[src/rtl/msftDvIp_dma_pkg.sv]
// Shared state encoding, beat-size encodings and size-select rules for the
// DMA transfer sequencer.
package msftDvIp_dma_pkg;

  typedef enum logic [2:0] {
    ST_IDLE,
    ST_CLR,
    ST_RUN,
    ST_DONE,
    ST_ERR
  } dma_state_e;

  typedef enum logic [2:0] {
    SIZE_BYTE = 3'd0,
    SIZE_HALF = 3'd1,
    SIZE_WORD = 3'd2
  } dma_size_e;

  // Largest naturally aligned beat that does not overrun the remaining count.
  function automatic dma_size_e sel_size(input logic [1:0] addr_lo,
                                         input logic       rem_ge4,
                                         input logic       rem_ge2);
    if (addr_lo == 2'b00 && rem_ge4) return SIZE_WORD;
    if (!addr_lo[0] && rem_ge2)      return SIZE_HALF;
    return SIZE_BYTE;
  endfunction

  function automatic logic [2:0] size_bytes(input logic [2:0] size);
    case (size)
      3'd2:    return 3'd4;
      3'd1:    return 3'd2;
      default: return 3'd1;
    endcase
  endfunction

endpackage

[src/rtl/msftDvIp_dma_beat_gen.sv]
// One command channel's address/remaining-count tracker; presents the size of
// the next beat and advances by that many bytes on each accepted command.
module msftDvIp_dma_beat_gen
  import msftDvIp_dma_pkg::*;
#(
  parameter int LEN_WIDTH = 16
) (
  input  logic                 clk_i,
  input  logic                 rst_i,
  input  logic                 load_i,
  input  logic [31:0]          addr_i,
  input  logic [LEN_WIDTH-1:0] len_i,
  input  logic                 adv_i,
  output logic [31:0]          addr_o,
  output logic [2:0]           size_o,
  output logic [2:0]           bytes_o,
  output logic                 pending_o
);

  logic [31:0]          addr_q, addr_d;
  logic [LEN_WIDTH-1:0] rem_q, rem_d;
  dma_size_e            size;
  logic [2:0]           bytes;

  assign size  = sel_size(addr_q[1:0], rem_q >= LEN_WIDTH'(4), rem_q >= LEN_WIDTH'(2));
  assign bytes = size_bytes(size);

  always_comb begin
    // NOTE: defaults first so every path assigns both outputs and no latch is inferred.
    addr_d = addr_q;
    rem_d  = rem_q;
    if (load_i) begin
      addr_d = addr_i;
      rem_d  = len_i;
    end else if (adv_i) begin
      addr_d = addr_q + 32'(bytes);
      rem_d  = rem_q - LEN_WIDTH'(bytes);
    end
  end

  // NOTE: non-blocking assignments keep every flop updating from pre-edge values.
  always_ff @(posedge clk_i or posedge rst_i) begin
    if (rst_i) begin
      addr_q <= '0;
      rem_q  <= '0;
    end else begin
      addr_q <= addr_d;
      rem_q  <= rem_d;
    end
  end

  assign addr_o    = addr_q;
  assign size_o    = size;
  assign bytes_o   = bytes;
  assign pending_o = (rem_q != '0);

endmodule

[src/rtl/msftdvip_dma_xfer_seq.sv]
// DMA transfer sequencer: splits a byte copy into aligned read/write beats,
// throttled by FIFO credit. Optional abort_i path under DMA_XFER_SEQ_ABORT_EN.
module msftdvip_dma_xfer_seq
  import msftDvIp_dma_pkg::*;
#(
  parameter int FIFO_BYTES = 16,
  parameter int LEN_WIDTH  = 16
) (
  input  logic                 clk_i,
  input  logic                 rst_i,
`ifdef DMA_XFER_SEQ_ABORT_EN
  input  logic                 abort_i,
`endif
  input  logic                 start_i,
  input  logic [31:0]          src_addr_i,
  input  logic [31:0]          dst_addr_i,
  input  logic [LEN_WIDTH-1:0] len_i,
  output logic                 rd_cmd_valid_o,
  input  logic                 rd_cmd_ready_i,
  output logic [31:0]          rd_addr_o,
  output logic [2:0]           rd_size_o,
  input  logic                 rd_done_i,
  input  logic [2:0]           rd_done_size_i,
  output logic                 wr_cmd_valid_o,
  input  logic                 wr_cmd_ready_i,
  output logic [31:0]          wr_addr_o,
  output logic [2:0]           wr_size_o,
  input  logic                 rd_err_i,
  input  logic                 wr_err_i,
  output logic                 fifo_rstn_o,
  output logic                 busy_o,
  output logic                 done_o,
  output logic                 err_o
);

  localparam int              CW       = $clog2(FIFO_BYTES) + 1;
  localparam logic [CW-1:0]   FIFO_CAP = CW'(FIFO_BYTES);

  dma_state_e    state_q;
  logic          busy_q, done_q, err_q, fifo_rstn_q;
  logic [CW-1:0] outst_q, outst_d, landed_q, landed_d, credit;
  logic [CW-1:0] rd_add, wr_sub, land_add;
  logic          can_start, launch, in_run, rd_acc, wr_acc;
  logic [2:0]    rd_bytes, wr_bytes;
  logic          rd_pend, wr_pend;

  assign can_start = start_i && (state_q == ST_IDLE || state_q == ST_ERR);
  assign launch    = can_start && (len_i != '0);
  assign in_run    = (state_q == ST_RUN);

  msftDvIp_dma_beat_gen #(.LEN_WIDTH(LEN_WIDTH)) u_rd_gen (
    .clk_i    (clk_i),
    .rst_i    (rst_i),
    .load_i   (launch),
    .addr_i   (src_addr_i),
    .len_i    (len_i),
    .adv_i    (rd_acc),
    .addr_o   (rd_addr_o),
    .size_o   (rd_size_o),
    .bytes_o  (rd_bytes),
    .pending_o(rd_pend)
  );

  msftDvIp_dma_beat_gen #(.LEN_WIDTH(LEN_WIDTH)) u_wr_gen (
    .clk_i    (clk_i),
    .rst_i    (rst_i),
    .load_i   (launch),
    .addr_i   (dst_addr_i),
    .len_i    (len_i),
    .adv_i    (wr_acc),
    .addr_o   (wr_addr_o),
    .size_o   (wr_size_o),
    .bytes_o  (wr_bytes),
    .pending_o(wr_pend)
  );

  // Credit counts bytes the FIFO can still accept; landed counts bytes ready to write.
  assign credit         = FIFO_CAP - outst_q;
  assign rd_cmd_valid_o = in_run && rd_pend && (credit >= CW'(rd_bytes));
  assign wr_cmd_valid_o = in_run && wr_pend && (landed_q >= CW'(wr_bytes));
  assign rd_acc         = rd_cmd_valid_o && rd_cmd_ready_i;
  assign wr_acc         = wr_cmd_valid_o && wr_cmd_ready_i;

  assign rd_add   = rd_acc ? CW'(rd_bytes) : '0;
  assign wr_sub   = wr_acc ? CW'(wr_bytes) : '0;
  assign land_add = (in_run && rd_done_i) ? CW'(size_bytes(rd_done_size_i)) : '0;

  always_comb begin
    outst_d  = outst_q + rd_add - wr_sub;
    landed_d = landed_q + land_add - wr_sub;
    if (launch) begin
      outst_d  = '0;
      landed_d = '0;
    end
  end

  always_ff @(posedge clk_i or posedge rst_i) begin
    if (rst_i) begin
      outst_q  <= '0;
      landed_q <= '0;
    end else begin
      outst_q  <= outst_d;
      landed_q <= landed_d;
    end
  end

  always_ff @(posedge clk_i or posedge rst_i) begin
    if (rst_i) begin
      state_q     <= ST_IDLE;
      busy_q      <= 1'b0;
      done_q      <= 1'b0;
      err_q       <= 1'b0;
      fifo_rstn_q <= 1'b1;
    end else begin
      done_q      <= 1'b0;
      fifo_rstn_q <= 1'b1;
      case (state_q)
        ST_IDLE, ST_ERR: begin
          // A start in ERR both clears the error and launches the new transfer.
          if (can_start) begin
            err_q  <= 1'b0;
            busy_q <= 1'b1;
            if (launch) begin
              state_q     <= ST_CLR;
              fifo_rstn_q <= 1'b0;
            end else begin
              state_q <= ST_DONE;
              done_q  <= 1'b1;
            end
          end
        end
        ST_CLR: state_q <= ST_RUN;
        ST_RUN: begin
          if (rd_err_i || wr_err_i) begin
            state_q <= ST_ERR;
            err_q   <= 1'b1;
`ifdef DMA_XFER_SEQ_ABORT_EN
          end else if (abort_i) begin
            state_q     <= ST_IDLE;
            busy_q      <= 1'b0;
            fifo_rstn_q <= 1'b0;
`endif
          end else if (!wr_pend) begin
            state_q <= ST_DONE;
            done_q  <= 1'b1;
          end
        end
        ST_DONE: begin
          state_q <= ST_IDLE;
          busy_q  <= 1'b0;
        end
        default: begin
          state_q <= ST_IDLE;
          busy_q  <= 1'b0;
        end
      endcase
    end
  end

  assign fifo_rstn_o = fifo_rstn_q;
  assign busy_o      = busy_q;
  assign done_o      = done_q;
  assign err_o       = err_q;

endmodule

[config.mk]
export PLATFORM = ihp-sg13g2
export DESIGN_NAME = msftdvip_dma_xfer_seq
export DESIGN_NICKNAME = d
export VERILOG_FILES = /design/src/rtl/msftDvIp_dma_pkg.sv /design/src/rtl/msftDvIp_dma_beat_gen.sv /design/src/rtl/msftdvip_dma_xfer_seq.sv
export SDC_FILE = /design/constraint.sdc
export NUM_CORES = 1
export LEC_CHECK = 0
export BUFFER_PORTS_ARGS = -buffer_cell sg13g2_buf_2
export CAP_MARGIN = 20
export CORE_MARGIN = 22
export CORE_UTILIZATION = 35
export CTS_CLUSTER_DIAMETER = 60
export DETAILED_ROUTE_END_ITERATION = 7
export HOLD_SLACK_MARGIN = 0.1
export MAX_ROUTING_LAYER = Metal4
export PLACE_DENSITY_LB_ADDON = 0.08
export SLEW_MARGIN = 20
export SYNTH_ARGS = -nofsm -noshare
export SYNTH_HDL_FRONTEND = slang
export SYNTH_SLANG_ARGS = --single-unit
[constraint.sdc]
create_clock -name clk_i -period 6.7 [get_ports clk_i]
set_input_delay 2.01 -clock clk_i [delete_from_list [all_inputs] [get_ports clk_i]]
set_output_delay 2.01 -clock clk_i [all_outputs]
set_load 0.01 [all_outputs]
# Word-level counts from Yosys, hierarchy flattened
# Cells that the tools add are included.
word_totals:
  ff_bits: 113
  inputBits: 91
  output_inout_bits: 76
op_classes:
  n_addsub: 9
  n_lt_le_gt_ge: 6
  eq_ne: 12
  muxes: 47
  n_bitwise: 1
  n_reduce_logical: 31
op_table:
  columns: ["cell", "count"]
  rows:
  - ["32-bit two-way mux", 4]
  - ["32-bit by 3-bit adder with 32-bit output", 2]
  - ["16-bit two-way mux", 4]
  - ["16-bit nonzero test", 3]
  - ["3-bit two-way mux", 14]
  - ["16-bit by 2-bit greater-or-equal comparator with 1-bit output (second input constant)", 2]
  - ["16-bit by 3-bit greater-or-equal comparator with 1-bit output (second input constant)", 2]
  - ["16-bit by 3-bit subtractor with 16-bit output", 2]
  - ["3-bit one-hot mux with 2 select lines", 3]
  - ["1-bit two-way mux", 15]
  - ["1-bit logical AND", 13]
  - ["3-bit by 1-bit equality test with 1-bit output (second input constant)", 4]
  - ["3-bit by 2-bit equality test with 1-bit output (second input constant)", 4]
  - ["5-bit by 3-bit adder with 5-bit output", 2]
  - ["5-bit by 3-bit greater-or-equal comparator with 1-bit output", 2]
  - ["5-bit two-way mux", 2]
  - ["5-bit by 3-bit subtractor with 5-bit output", 2]
  - ["3-bit one-hot mux with 3 select lines", 1]
  - ["1-bit one-hot mux with 2 select lines", 3]
  - ["2-bit nonzero test", 3]
  - ["5-bit subtractor (first input constant)", 1]
  - ["2-bit logical NOT", 2]
  - ["2-bit AND reduction", 2]
  - ["2-bit OR reduction", 2]
  - ["other kinds (10)", 12]

# Longest topological paths before layout
# Gate-level depths: netlist (run 1).
logic_depth:
  word_depth: 15
  ltp_mapped: 14
  mapped_depth_nobuf: 11

# By module
# From an unflattened synthesis (run 1), not the netlist that was laid out.
unflattened:
  cells_unflattened: 912
  area_unflattened_um2: 13585.9
by_module_without_submodules:
  columns: ["module", "n_inst", "cells_per_inst", "area_each_um2", "seq_area_each_um2"]
  rows:
  - ["msftDvIp_dma_beat_gen", 2, 344, 5357.8, 2351.5]
  - ["msftdvip_dma_xfer_seq", 1, 224, 2870.3, 832.8]

# Least setup slack after synthesis (run 1)
# Ideal clock, no wire load.
synth_path:
  kind: "input-to-reg"
  startpoint: "input port wr_cmd_ready_i"
  endpoint: "register outst_q[3]"
  setup_ns: 0.126
  arrival_ns: 3.403
  slack_ns: 3.171
  path_stages: 11
  cell_sequence: "nor2b_1 > nand4_1 > a221oi_1 > xor2_1 > nor4_2 > a221oi_1 > nand3_1 > buf_4 > a221oi_1 > a21o_1 > a21oi_2"
synth_via:
  elab_chain_len: 4
synth_lines:
  columns: ["element", "line_no", "source"]
  rows:
  - ["start: declaration", "msftdvip_dma_xfer_seq.sv:25", "input logic wr_cmd_ready_i,"]
  - ["1-bit logical AND", "msftdvip_dma_xfer_seq.sv:82", "assign wr_acc = wr_cmd_valid_o && wr_cmd_ready_i;"]
  - ["3-bit two-way mux", "msftdvip_dma_xfer_seq.sv:85", "assign wr_sub = wr_acc ? CW'(wr_bytes) : '0;"]
  - ["5-bit by 3-bit subtractor with 5-bit output", "msftdvip_dma_xfer_seq.sv:89", "outst_d = outst_q + rd_add - wr_sub;"]
  - ["5-bit two-way mux", "msftdvip_dma_xfer_seq.sv:91", "if (launch) begin"]
  - ["via outst_d[3]", "msftdvip_dma_xfer_seq.sv:41", "logic [CW-1:0] outst_q, outst_d, landed_q, landed_d, credit;"]
  - ["end signal: assignment", "msftdvip_dma_xfer_seq.sv:102", "outst_q <= outst_d;"]
  - ["end: declaration", "msftdvip_dma_xfer_seq.sv:41", null]
# The timed path passes the listed nets, and every way through them passes these cells.
# A chain may end at the register's enable or synchronous reset.

# Final worst setup path (run 1)
layout_path:
  startpoint: "register u_wr_gen.rem_q[7]"
  endpoint: "output port wr_cmd_valid_o"
layout_via:
  elab_chain_len: 10
layout_lines:
  columns: ["element", "line_no", "source"]
  rows:
  - ["start: declaration", "msftDvIp_dma_beat_gen.sv:21", "logic [LEN_WIDTH-1:0] rem_q, rem_d;"]
  - ["start signal: assignment", "msftDvIp_dma_beat_gen.sv:48", "rem_q <= rem_d;"]
  - ["16-bit by 2-bit greater-or-equal comparator with 1-bit output", "msftDvIp_dma_beat_gen.sv:25", "assign size = sel_size(addr_q[1:0], rem_q >= LEN_WIDTH'(4), rem_q >= LEN_WIDTH'(2));"]
  - ["1-bit logical AND", "msftDvIp_dma_pkg.sv:24", "if (!addr_lo[0] && rem_ge2) return SIZE_HALF;"]
  - ["1-bit two-way mux (2 in series)", "msftDvIp_dma_pkg.sv:24", null]
  - ["3-bit two-way mux", "msftDvIp_dma_pkg.sv:25", "return SIZE_BYTE;"]
  - ["3-bit two-way mux", "msftDvIp_dma_pkg.sv:24", null]
  - ["3-bit by 1-bit equality test with 1-bit output / 3-bit by 2-bit equality test with 1-bit output (equally long branches)", "msftDvIp_dma_pkg.sv:29", "case (size)"]
  - ["3-bit one-hot mux with 2 select lines", "msftDvIp_dma_pkg.sv:29", null]
  - ["5-bit by 3-bit greater-or-equal comparator with 1-bit output", "msftdvip_dma_xfer_seq.sv:80", "assign wr_cmd_valid_o = in_run && wr_pend && (landed_q >= CW'(wr_bytes));"]
  - ["1-bit logical AND *", "msftdvip_dma_xfer_seq.sv:80", null]
  - ["end: declaration", "msftdvip_dma_xfer_seq.sv:24", "output logic wr_cmd_valid_o,"]
# Every way passes the cells marked *; elsewhere a longest branch is shown, timed or not. The select of a mux whose other input is x is not followed.

==> flow_metrics.py, run 1 <==
metrics = {
    "layout": {
        "multi_input_area_um2": 6661,
        "drive_above_1_share": 0.1900,
        "final_cell_mix": "buf_2 (164), nand2_1 (123), o21ai_1 (115)",
        "fin_nets": 1236,
        "layout_commonest_cell": "buf_2",
        "ff_latch_area_um2": 5536,
        "antenna_cells": 0,
        "areaGrowthSynthToFinish_pct": 23.28,
        "fill_cells": 2342,
    },
    "worst_setup_path": {
        "cp_data_arrival_time_ps": 1970,
        "path_delay_family": "simple AND/OR/NAND/NOR gates",
        "r2r-start": "u_wr_gen.rem_q[7]",
        "cp-start-kind": "register",
        "cp_slowest_cell": "nand4_1",
        "setup.worst_path.class": "register to output port",
        "regToRegSetupSlack_ps": 4050,
        "critical_path.cell_chain": "nor4_2 -> nand4_1 -> nand3_1 -> a21oi_1 -> nor4_1 -> buf_2",
        "cp_slowest_stage_delay_ps": 470,
        "worst_r2r_endpoint": "outst_q[3]",
        "rr_worst_depth": 10,
        "critPathBufInv": 1,
        "critPathCaptureType": "output port",
        "crit_required_ps": 4690,
        "cp_max_fo": 8,
    },
    "logic_synthesis": {
        "avgSynthCellArea_um2": 14.01,
        "synth_top_cell_area_share": 0.4241,
        "yosys.area.top_type": "dfrbpq_1",
        "synth_area_leaders": "dfrbpq_1 (42%), o21ai_1 (8.0%), nand2_1 (6.8%)",
        "netlist_instances": 932,
        "synth_cell_types": 32,
        "synth_seq_cells": 113,
        "ys.flop_type": "dfrbpq_1",
        "ys_seq_area_frac": 0.4241,
        "syn_area_um2": 13050,
        "yosysWarnings": 1,
    },
    "clocking": {
        "clk_pin_slew_worst_paths_ps": 20,
        "hold_buffers": 0,
        "post_cts_resized": 0,
        "root_buffer": "buf_8",
        "numCtsBuffers": 49,
        "cts.sinks": 113,
        "postCtsSetupBuffers": 0,
        "clk_path_buf_depth": 3,
        "cts_tree": "done",
        "clock_latency_ps": 370,
        "cts_max_level": 5,
    },
    "timing": {
        "period_share": 0.5942,
        "timing.setup.tns_ps": 0,
        "period_minus_slack_ps": 3981,
        "fmax_mhz": 251.2,
        "hold_violations": 0,
        "clock_skew_ps": 6.390,
        "setup_viol": 0,
        "worst-slew-pin-transition_ps": 499.1,
        "worst_slack_ps": 2719,
        "maxSlewHeadroom": 0.8009,
        "rsz0062_at_grt": "false",
        "slew_viol_final": 0,
        "drv_fanout": 1,
    },
    "route": {
        "routed_wl_um": 33930,
        "drt.antenna.violating_nets": 0,
        "routedWlPerCell_um": 29.30,
        "drtPass1Iterations": 4,
        "wl_metal4_um": 457,
        "viasPerCell": 6.196,
        "vias": 7175,
        "wl_metal3_um": 15970,
        "drt_iter0_markers": 321,
        "wl_metal2_um": 17510,
        "top_layer": "Metal4",
        "drc": 0,
    },
    "grt": {
        "antenna_found_initial": 0,
        "grt_pass1_vias": 7742,
        "grt_overflow": 0,
        "grt_pass1_wl_um": 51730,
        "grt_max_degree": 17,
        "grtUsageTotal": 0.1110,
    },
    "place": {
        "place_ws_ps": 2671,
        "gp_congestion": 0.6870,
        "numPortBuffers": 164,
        "hpwlAfterDp_um": 26900,
    },
    "die": {
        "chipWidth_um": 237.1,
        "taps": 0,
        "start_util": 0.3579,
        "core_um2": 36470,
        "rows": 50,
        "die_h_um": 237.1,
        "die-area_um2": 56220,
        "ios": 167,
    },
    "power_and_ir_drop": {
        "vdd_drop_max_v": 0.003402,
        "power.density_nw_per_um2": 226.3,
        "leakagePower_nw": 1347,
    },
    "status": {
        "status": "complete, but fails checks",
        "violations": "max-fanout violations",
    },
    "min_path": {
        "hold_path_depth": 2,
        "whs_endpoint": "u_rd_gen.rem_q[8]",
        "hp-class": "register to register",
        "worstHoldStart": "u_rd_gen.rem_q[8]",
    },
    "run": {
        "cap_violations": 0,
    },
}
power breakdown:
| group | total, mW | internal (mW) | switching (mW) |
|---|---|---|---|
| clock | 0.999 | 0.713 | 0.285 |
| sequential | 1.58 | 1.35 | 0.224 |
| combinational | 1.07 | 0.446 | 0.620 |
| total | 3.64 | 2.51 | 1.13 |
final cells by class:
class / count / share of cell area
Multi-Input combinational cell: 688 / 0.4139
Sequential cell: 113 / 0.3440
Timing Repair Buffer: 228 / 0.1213
Clock buffer: 49 / 0.09347
Inverter: 63 / 0.02131
Clock inverter: 15 / 0.005074
Tie cell: 2 / 0.0009020
flip-flops by register name (all words and copies together), names as in the netlist:
| name | flops |
|---|---|
| u_wr_gen.addr_o | 32 |
| u_wr_gen.rem_q | 16 |
| busy_o | 1 |
| fifo_rstn_o | 1 |
| landed_q | 5 |
| err_o | 1 |
| u_rd_gen.addr_o | 32 |
| state_q | 3 |
| done_o | 1 |
| u_rd_gen.rem_q | 16 |
| outst_q | 5 |
routing by layer:
layer / GRT usage / up-vias
Metal5: - / -
Metal1: - / 3762
Metal3: 0.1383 / 91
Metal2: 0.1869 / 3322
Metal4: 0 / 0
stage by stage:
stage	std cells	cell area [um^2]	util	power [mW]	hold slack, ps
after floorplan	933	13060	-	2.245	270.9
after global routing	1158	16090	0.4412	3.861	309.8
after CTS	1158	16090	0.4412	3.665	301.7
after global placement	1094	14510	0.3978	2.657	287.8
after detailed placement	1094	14510	0.3978	2.656	294.6
final	1158	16090	0.4412	3.641	299.7
worst min-delay path: stages (launching register included):
cell      delay (ps)
dfrbpq_1         180
nand2_1           40
nand2_1           40
worst max-delay path by stage:
stage | from | endpoint | cells after the start
global route | u_wr_gen.rem_q[7] | wr_cmd_valid_o | 6
detailed placement | wr_cmd_ready_i | outst_q[3] | 11
CTS | u_wr_gen.rem_q[7] | wr_cmd_valid_o | 6
finish | u_wr_gen.rem_q[7] | wr_cmd_valid_o | 6
global placement | wr_cmd_ready_i | outst_q[3] | 11
floorplan | rst_i | busy_o | 1
synthesized netlist by cell type, types with 2 or more instances:
master,count
a21o_1,19
a21oi_1,52
a221oi_1,21
a22oi_1,32
and2_1,24
and3_1,10
and4_1,9
buf_1,62
buf_2,3
buf_4,2
dfrbpq_1,113
inv_1,63
mux2_1,6
nand2_1,123
nand2b_1,12
nand3_1,32
nand4_1,25
nor2_1,81
nor2b_1,17
nor3_1,28
nor3_2,2
nor4_1,19
nor4_2,4
o21ai_1,115
or2_1,7
or3_1,4
or4_1,2
xnor2_1,28
xor2_1,14
cell families after synthesis:
family,synth area share
other,0.0005561
multiplexers,0.008341
flip-flops,0.4241
AO/OA/AOI/OAI,0.1856
XOR/XNOR,0.04671
buffers and inverters,0.06506
AND/OR/NAND/NOR,0.2696
Note: power is estimated with default switching activity, not from simulation.
==> run 2, diff against run 1 <==
Clock period 6.7 ns to 3.3 ns, I/O delays scaled along.
==> run 2 against run 1 <==
  * The run still ends with max-fanout violations unresolved
  * Final cell count up 0.52%
  * Non-clock buffer count grew 6
  * Routed wire length decreased by 2.8%
  * Critical endpoint unchanged
  * Highest routed layer unchanged
==> flow_metrics.py, run 2 (synthesis gave the netlist of run 1 again) <==
metrics = {
    "worst_setup_path": {
        "cp_slowest_cell": "nand4_1",
        "cp_common_cell": "a21oi_1",
        "crit_required_ps": 2310,
        "critPathBufInv": 1,
        "critical_path.cell_chain": "nor4_2 -> nand4_1 -> a21oi_1 -> a21oi_1 -> nor4_1 -> buf_2",
        "cp-start-kind": "register",
        "cp_slowest_stage_delay_ps": 360,
        "critPathCaptureType": "output port",
        "cp_data_arrival_time_ps": 1780,
        "cp_max_fo": 5,
        "setup.worst_path.class": "register to output port",
        "path_delay_family": "simple AND/OR/NAND/NOR gates",
    },
    "status": {
        "violations": "max-fanout violations",
        "status": "complete, but fails checks",
    },
    "route": {
        "routedWlPerCell_um": 28.34,
        "drt_iter0_markers": 334,
        "wl_metal3_um": 15440,
        "drc": 0,
        "viasPerCell": 6.148,
        "wl_metal2_um": 16780,
        "routed_wl_um": 32990,
        "drtPass1Iterations": 4,
        "vias": 7156,
        "wl_metal4_um": 766,
        "drt.antenna.violating_nets": 0,
    },
    "layout": {
        "drive_above_1_share": 0.1907,
        "stdcell_count": 1164,
        "antenna_cells": 0,
        "final_cell_mix": "buf_2 (165), nand2_1 (123), o21ai_1 (115)",
        "layout_commonest_cell": "buf_2",
        "final_util": 0.4427,
        "fin_nets": 1242,
        "areaGrowthSynthToFinish_pct": 23.69,
        "fin_area_um2": 16140,
    },
    "timing": {
        "clock_skew_ps": 14.92,
        "maxSlewHeadroom": 0.7836,
        "fmax_mhz": 360.5,
        "worst-slew-pin-transition_ps": 542.6,
        "slew_viol_final": 0,
        "period_share": 0.8405,
        "timing.setup.tns_ps": 0,
        "hold_violations": 0,
        "setup_viol": 0,
        "period_minus_slack_ps": 2774,
        "drv_fanout": 1,
        "rsz0062_at_grt": "false",
        "worst_slack_ps": 526.3,
    },
    "clocking": {
        "cts.sinks": 113,
        "cts_max_level": 5,
        "cts_tree": "done",
        "numCtsBuffers": 49,
        "clk_pin_slew_worst_paths_ps": 20,
        "clock_latency_ps": 370,
        "root_buffer": "buf_8",
        "postCtsSetupBuffers": 0,
        "post_cts_resized": 0,
        "hold_buffers": 0,
        "clk_path_buf_depth": 3,
    },
    "power_and_ir_drop": {
        "clockPowerShare": 0.274,
        "p_sw_mw": 2.260,
        "p_seq_frac": 0.434,
        "vdd_drop_max_v": 0.007524,
        "intPower_mw": 5.106,
        "leakagePower_nw": 1350,
        "p_sw_frac": 0.3068,
        "power.density_nw_per_um2": 456.4,
        "comb_power_share": 0.292,
    },
    "die": {
        "rows": 50,
        "die-area_um2": 56220,
        "chipWidth_um": 237.1,
        "core_um2": 36470,
        "start_util": 0.3579,
        "ios": 167,
        "die_h_um": 237.1,
        "taps": 0,
    },
    "grt": {
        "grtUsageTotal": 0.1082,
        "grt_max_degree": 17,
        "grt_pass1_vias": 7513,
        "grt_pass1_wl_um": 50460,
        "grt_overflow": 0,
        "antenna_found_initial": 0,
    },
    "place": {
        "placedInstanceArea_um2": 14560,
        "place_ws_ps": 344.4,
        "dp_cells": 1100,
        "hpwlAfterDp_um": 26100,
        "gp_congestion": 0.6849,
        "numPortBuffers": 164,
    },
    "min_path": {
        "hp-class": "register to register",
    },
    "run": {
        "cap_violations": 0,
    },
}
run 2: per-stage QoR:
step | power, mW | hold WS, ps
2_1_floorplan | 4.559 | 270.9
3_3_place_gp | 5.392 | 292.2
3_5_place_dp | 5.377 | 290.3
4_1_cts | 7.428 | 297.1
5_1_grt | 7.831 | 308.0
6_report | 7.368 | 294.0
run 2: worst paths after layout:
check | endpoint | start | cells past startpoint | slack, ps
hold / removal | busy_o | busy_o | 2 | 290
max in group asynchronous | u_rd_gen.addr_o[23] | rst_i | 5 | 1640
hold reg to reg | busy_o | busy_o | 2 | 290
setup / recovery | wr_cmd_valid_o | u_wr_gen.rem_q[13] | 6 | 530
setup reg to reg | outst_q[3] | u_wr_gen.rem_q[13] | 10 | 730
min in group asynchronous | u_rd_gen.rem_q[9] | rst_i | 2 | 980
run 2: cell type report:
type,count,area (um^2)
Fill cell,2318,20320
Tie cell,2,14.52
Clock buffer,49,1504
Inverter,63,342.9
Sequential cell,113,5536
Multi-Input combinational cell,688,6661
Clock inverter,15,81.65
Timing Repair Buffer,234,2005
run 2: tightest hold or removal path: stages, from the launching register on:
cell and delay (ps):
dfrbpq_1 170, o21ai_1 40, nand2_1 40
run 2: power groups by stage:
stage	Clock, mW	Combinational [mW]	Sequential (mW)
floorplan	0	1.43	3.13
global route	2.13	2.42	3.27
detailed placement	0	2.16	3.21
finish	2.02	2.15	3.19
global placement	0	2.18	3.21
CTS	2.05	2.18	3.20
run 2: routing by layer:
| layer | share of wire | GRT usage |
|---|---|---|
| Metal4 | 0.023 | 0 |
| Metal5 | 0 | - |
| Metal2 | 0.51 | 0.1844 |
| Metal3 | 0.47 | 0.1331 |
==> run 3, diff against run 2 <==
Clock period 3.3 ns to 2.4 ns, I/O delays scaled along.
==> run 3 against run 2 <==
  * The run still ends with max-fanout violations unresolved
  * Via count grew 3.0%
  * Critical path type unchanged
  * Sequential share of layout area decreased by 0.84 points
  * Critical endpoint is now rd_size_o[0]
  * Largest power group unchanged
  * First-iteration DRC count is 5.1% lower
  * Utilization increased by 1.1 points
  * Highest routed layer unchanged
  * Combinational power up 46%
  * Die area unchanged
  * Critical path depth unchanged
==> flow_metrics.py, run 3 (synthesis gave the netlist of run 1 again) <==
metrics = {
    "route": {
        "routed_wl_um": 34140,
        "vias": 7373,
        "drt_iter0_markers": 317,
        "routedWlPerCell_um": 28.24,
        "drt.antenna.violating_nets": 0,
        "viasPerCell": 6.098,
        "drc": 0,
        "drtPass1Iterations": 4,
    },
    "run": {
        "cap_violations": 0,
    },
    "power_and_ir_drop": {
        "vdd_drop_max_v": 0.01008,
        "p_total_mw": 10.31,
        "power.density_nw_per_um2": 622.8,
        "leakagePower_nw": 1322,
    },
    "clocking": {
        "numCtsBuffers": 49,
        "cts_max_level": 5,
        "clk_pin_slew_worst_paths_ps": 20,
        "cts_tree": "done",
        "clock_latency_ps": 370,
        "cts.sinks": 113,
        "hold_buffers": 0,
        "clk_path_buf_depth": 3,
        "root_buffer": "buf_8",
    },
    "layout": {
        "fin_nets": 1287,
        "areaGrowthSynthToFinish_pct": 26.80,
        "multi_input_area_um2": 6677,
        "antenna_cells": 0,
        "ff_latch_area_um2": 5536,
        "final_util": 0.4538,
        "fin_area_um2": 16550,
        "layout_commonest_cell": "buf_2",
        "fill_cells": 2330,
        "drive_above_1_share": 0.1960,
        "final_cell_mix": "buf_2 (173), nand2_1 (123), o21ai_1 (115)",
    },
    "die": {
        "core_um2": 36470,
        "start_util": 0.3579,
        "die_h_um": 237.1,
        "taps": 0,
        "rows": 50,
        "ios": 167,
        "die-area_um2": 56220,
        "chipWidth_um": 237.1,
    },
    "timing": {
        "worst-slew-pin-transition_ps": 502.3,
        "setup_viol": 0,
        "worst_slack_ps": 128.8,
        "hold_violations": 0,
        "rsz0062_at_grt": "true",
        "maxSlewHeadroom": 0.7997,
        "fmax_mhz": 440.3,
        "clock_skew_ps": 4.593,
        "slew_viol_final": 0,
        "period_minus_slack_ps": 2271,
        "drv_fanout": 1,
        "whs_ps": 305.1,
        "period_share": 0.9464,
    },
    "worst_setup_path": {
        "cp_max_fo": 5,
        "rr_worst_depth": 14,
        "setup.worst_path.class": "register to output port",
        "crit_required_ps": 1680,
        "cp-start-kind": "register",
        "critPathCaptureType": "output port",
        "cp_data_arrival_time_ps": 1550,
    },
    "grt": {
        "grt_max_degree": 17,
        "grt_pass1_vias": 7838,
        "grt_pass1_wl_um": 52060,
        "grtUsageTotal": 0.1120,
        "antenna_found_initial": 0,
        "grt_overflow": 0,
    },
    "place": {
        "numPortBuffers": 164,
        "place_ws_ps": -63.46,
        "placedInstanceArea_um2": 14900,
        "gp_congestion": 0.6809,
        "hpwlAfterDp_um": 26910,
    },
    "status": {
        "violations": "max-fanout violations",
        "status": "complete, but fails checks",
    },
    "min_path": {
        "hold_path_depth": 2,
        "hp-class": "register to register",
    },
}
-- run 3: changes by cell type in the layout (fill, tap and decap cells not counted) --
cell / delta
a21oi_2: +1
nor4_1: -1
buf_1: +33
buf_4: +2
buf_2: +8
inv_1: -1
nor4_2: +1
a21oi_1: -1
inv_2: +1
buf_8: +2
-- run 3: cell type report --
class | count | share of cell area
Clock inverter | 15 | 0.004933
Timing Repair Buffer | 279 | 0.1446
Inverter | 63 | 0.02083
Multi-Input combinational cell | 688 | 0.4034
Clock buffer | 49 | 0.09088
Sequential cell | 113 | 0.3345
Tie cell | 2 | 0.0008770
-- run 3: what timing repair did --
action,CTS,global route
endpoints found under the setup margin,1,2
gates resized for setup,0,3
pin swaps,3,3
setup buffers,4,2
-- run 3: path summary, 6_finish.rpt --
kind                       slack, ps               start                   to
max                              130   u_rd_gen.rem_q[2]         rd_size_o[0]
min                              310   u_rd_gen.rem_q[7]    u_rd_gen.rem_q[7]
max reg2reg                      220  u_wr_gen.rem_q[12]           outst_q[3]
min reg2reg                      310   u_rd_gen.rem_q[7]    u_rd_gen.rem_q[7]
max in group asynchronous       1170               rst_i  u_rd_gen.addr_o[24]
min in group asynchronous        620               rst_i    u_wr_gen.rem_q[6]
-- run 3: worst max-delay path, stage by stage, from the launching register on --
cell and delay [ps]:
dfrbpq_1 190, nor3_1 200, and3_1 230, nand3_1 150, a21o_1 210, inv_1 100, buf_2 110
-- run 3: stage by stage --
step                instances  TNS [ps]
finish                   1209         0
global route             1209    -34.22
CTS                      1207         0
global placement         1139         0
floorplan                 933         0
detailed placement       1139    -90.28
-- run 3: where the power goes --
group | internal, mW | switching, mW
logic | 1.35 | 1.78
clock network | 1.99 | 0.791
registers | 3.77 | 0.611
-- run 3: per-layer routing --
layer   global-route usage  routed length [um]  vias to the layer above
Metal5                   -                   0                        -
Metal4                   0                 603                        0
Metal1                   -                   -                     3865
Metal2              0.1896               17400                     3401
Metal3              0.1387               16140                      107
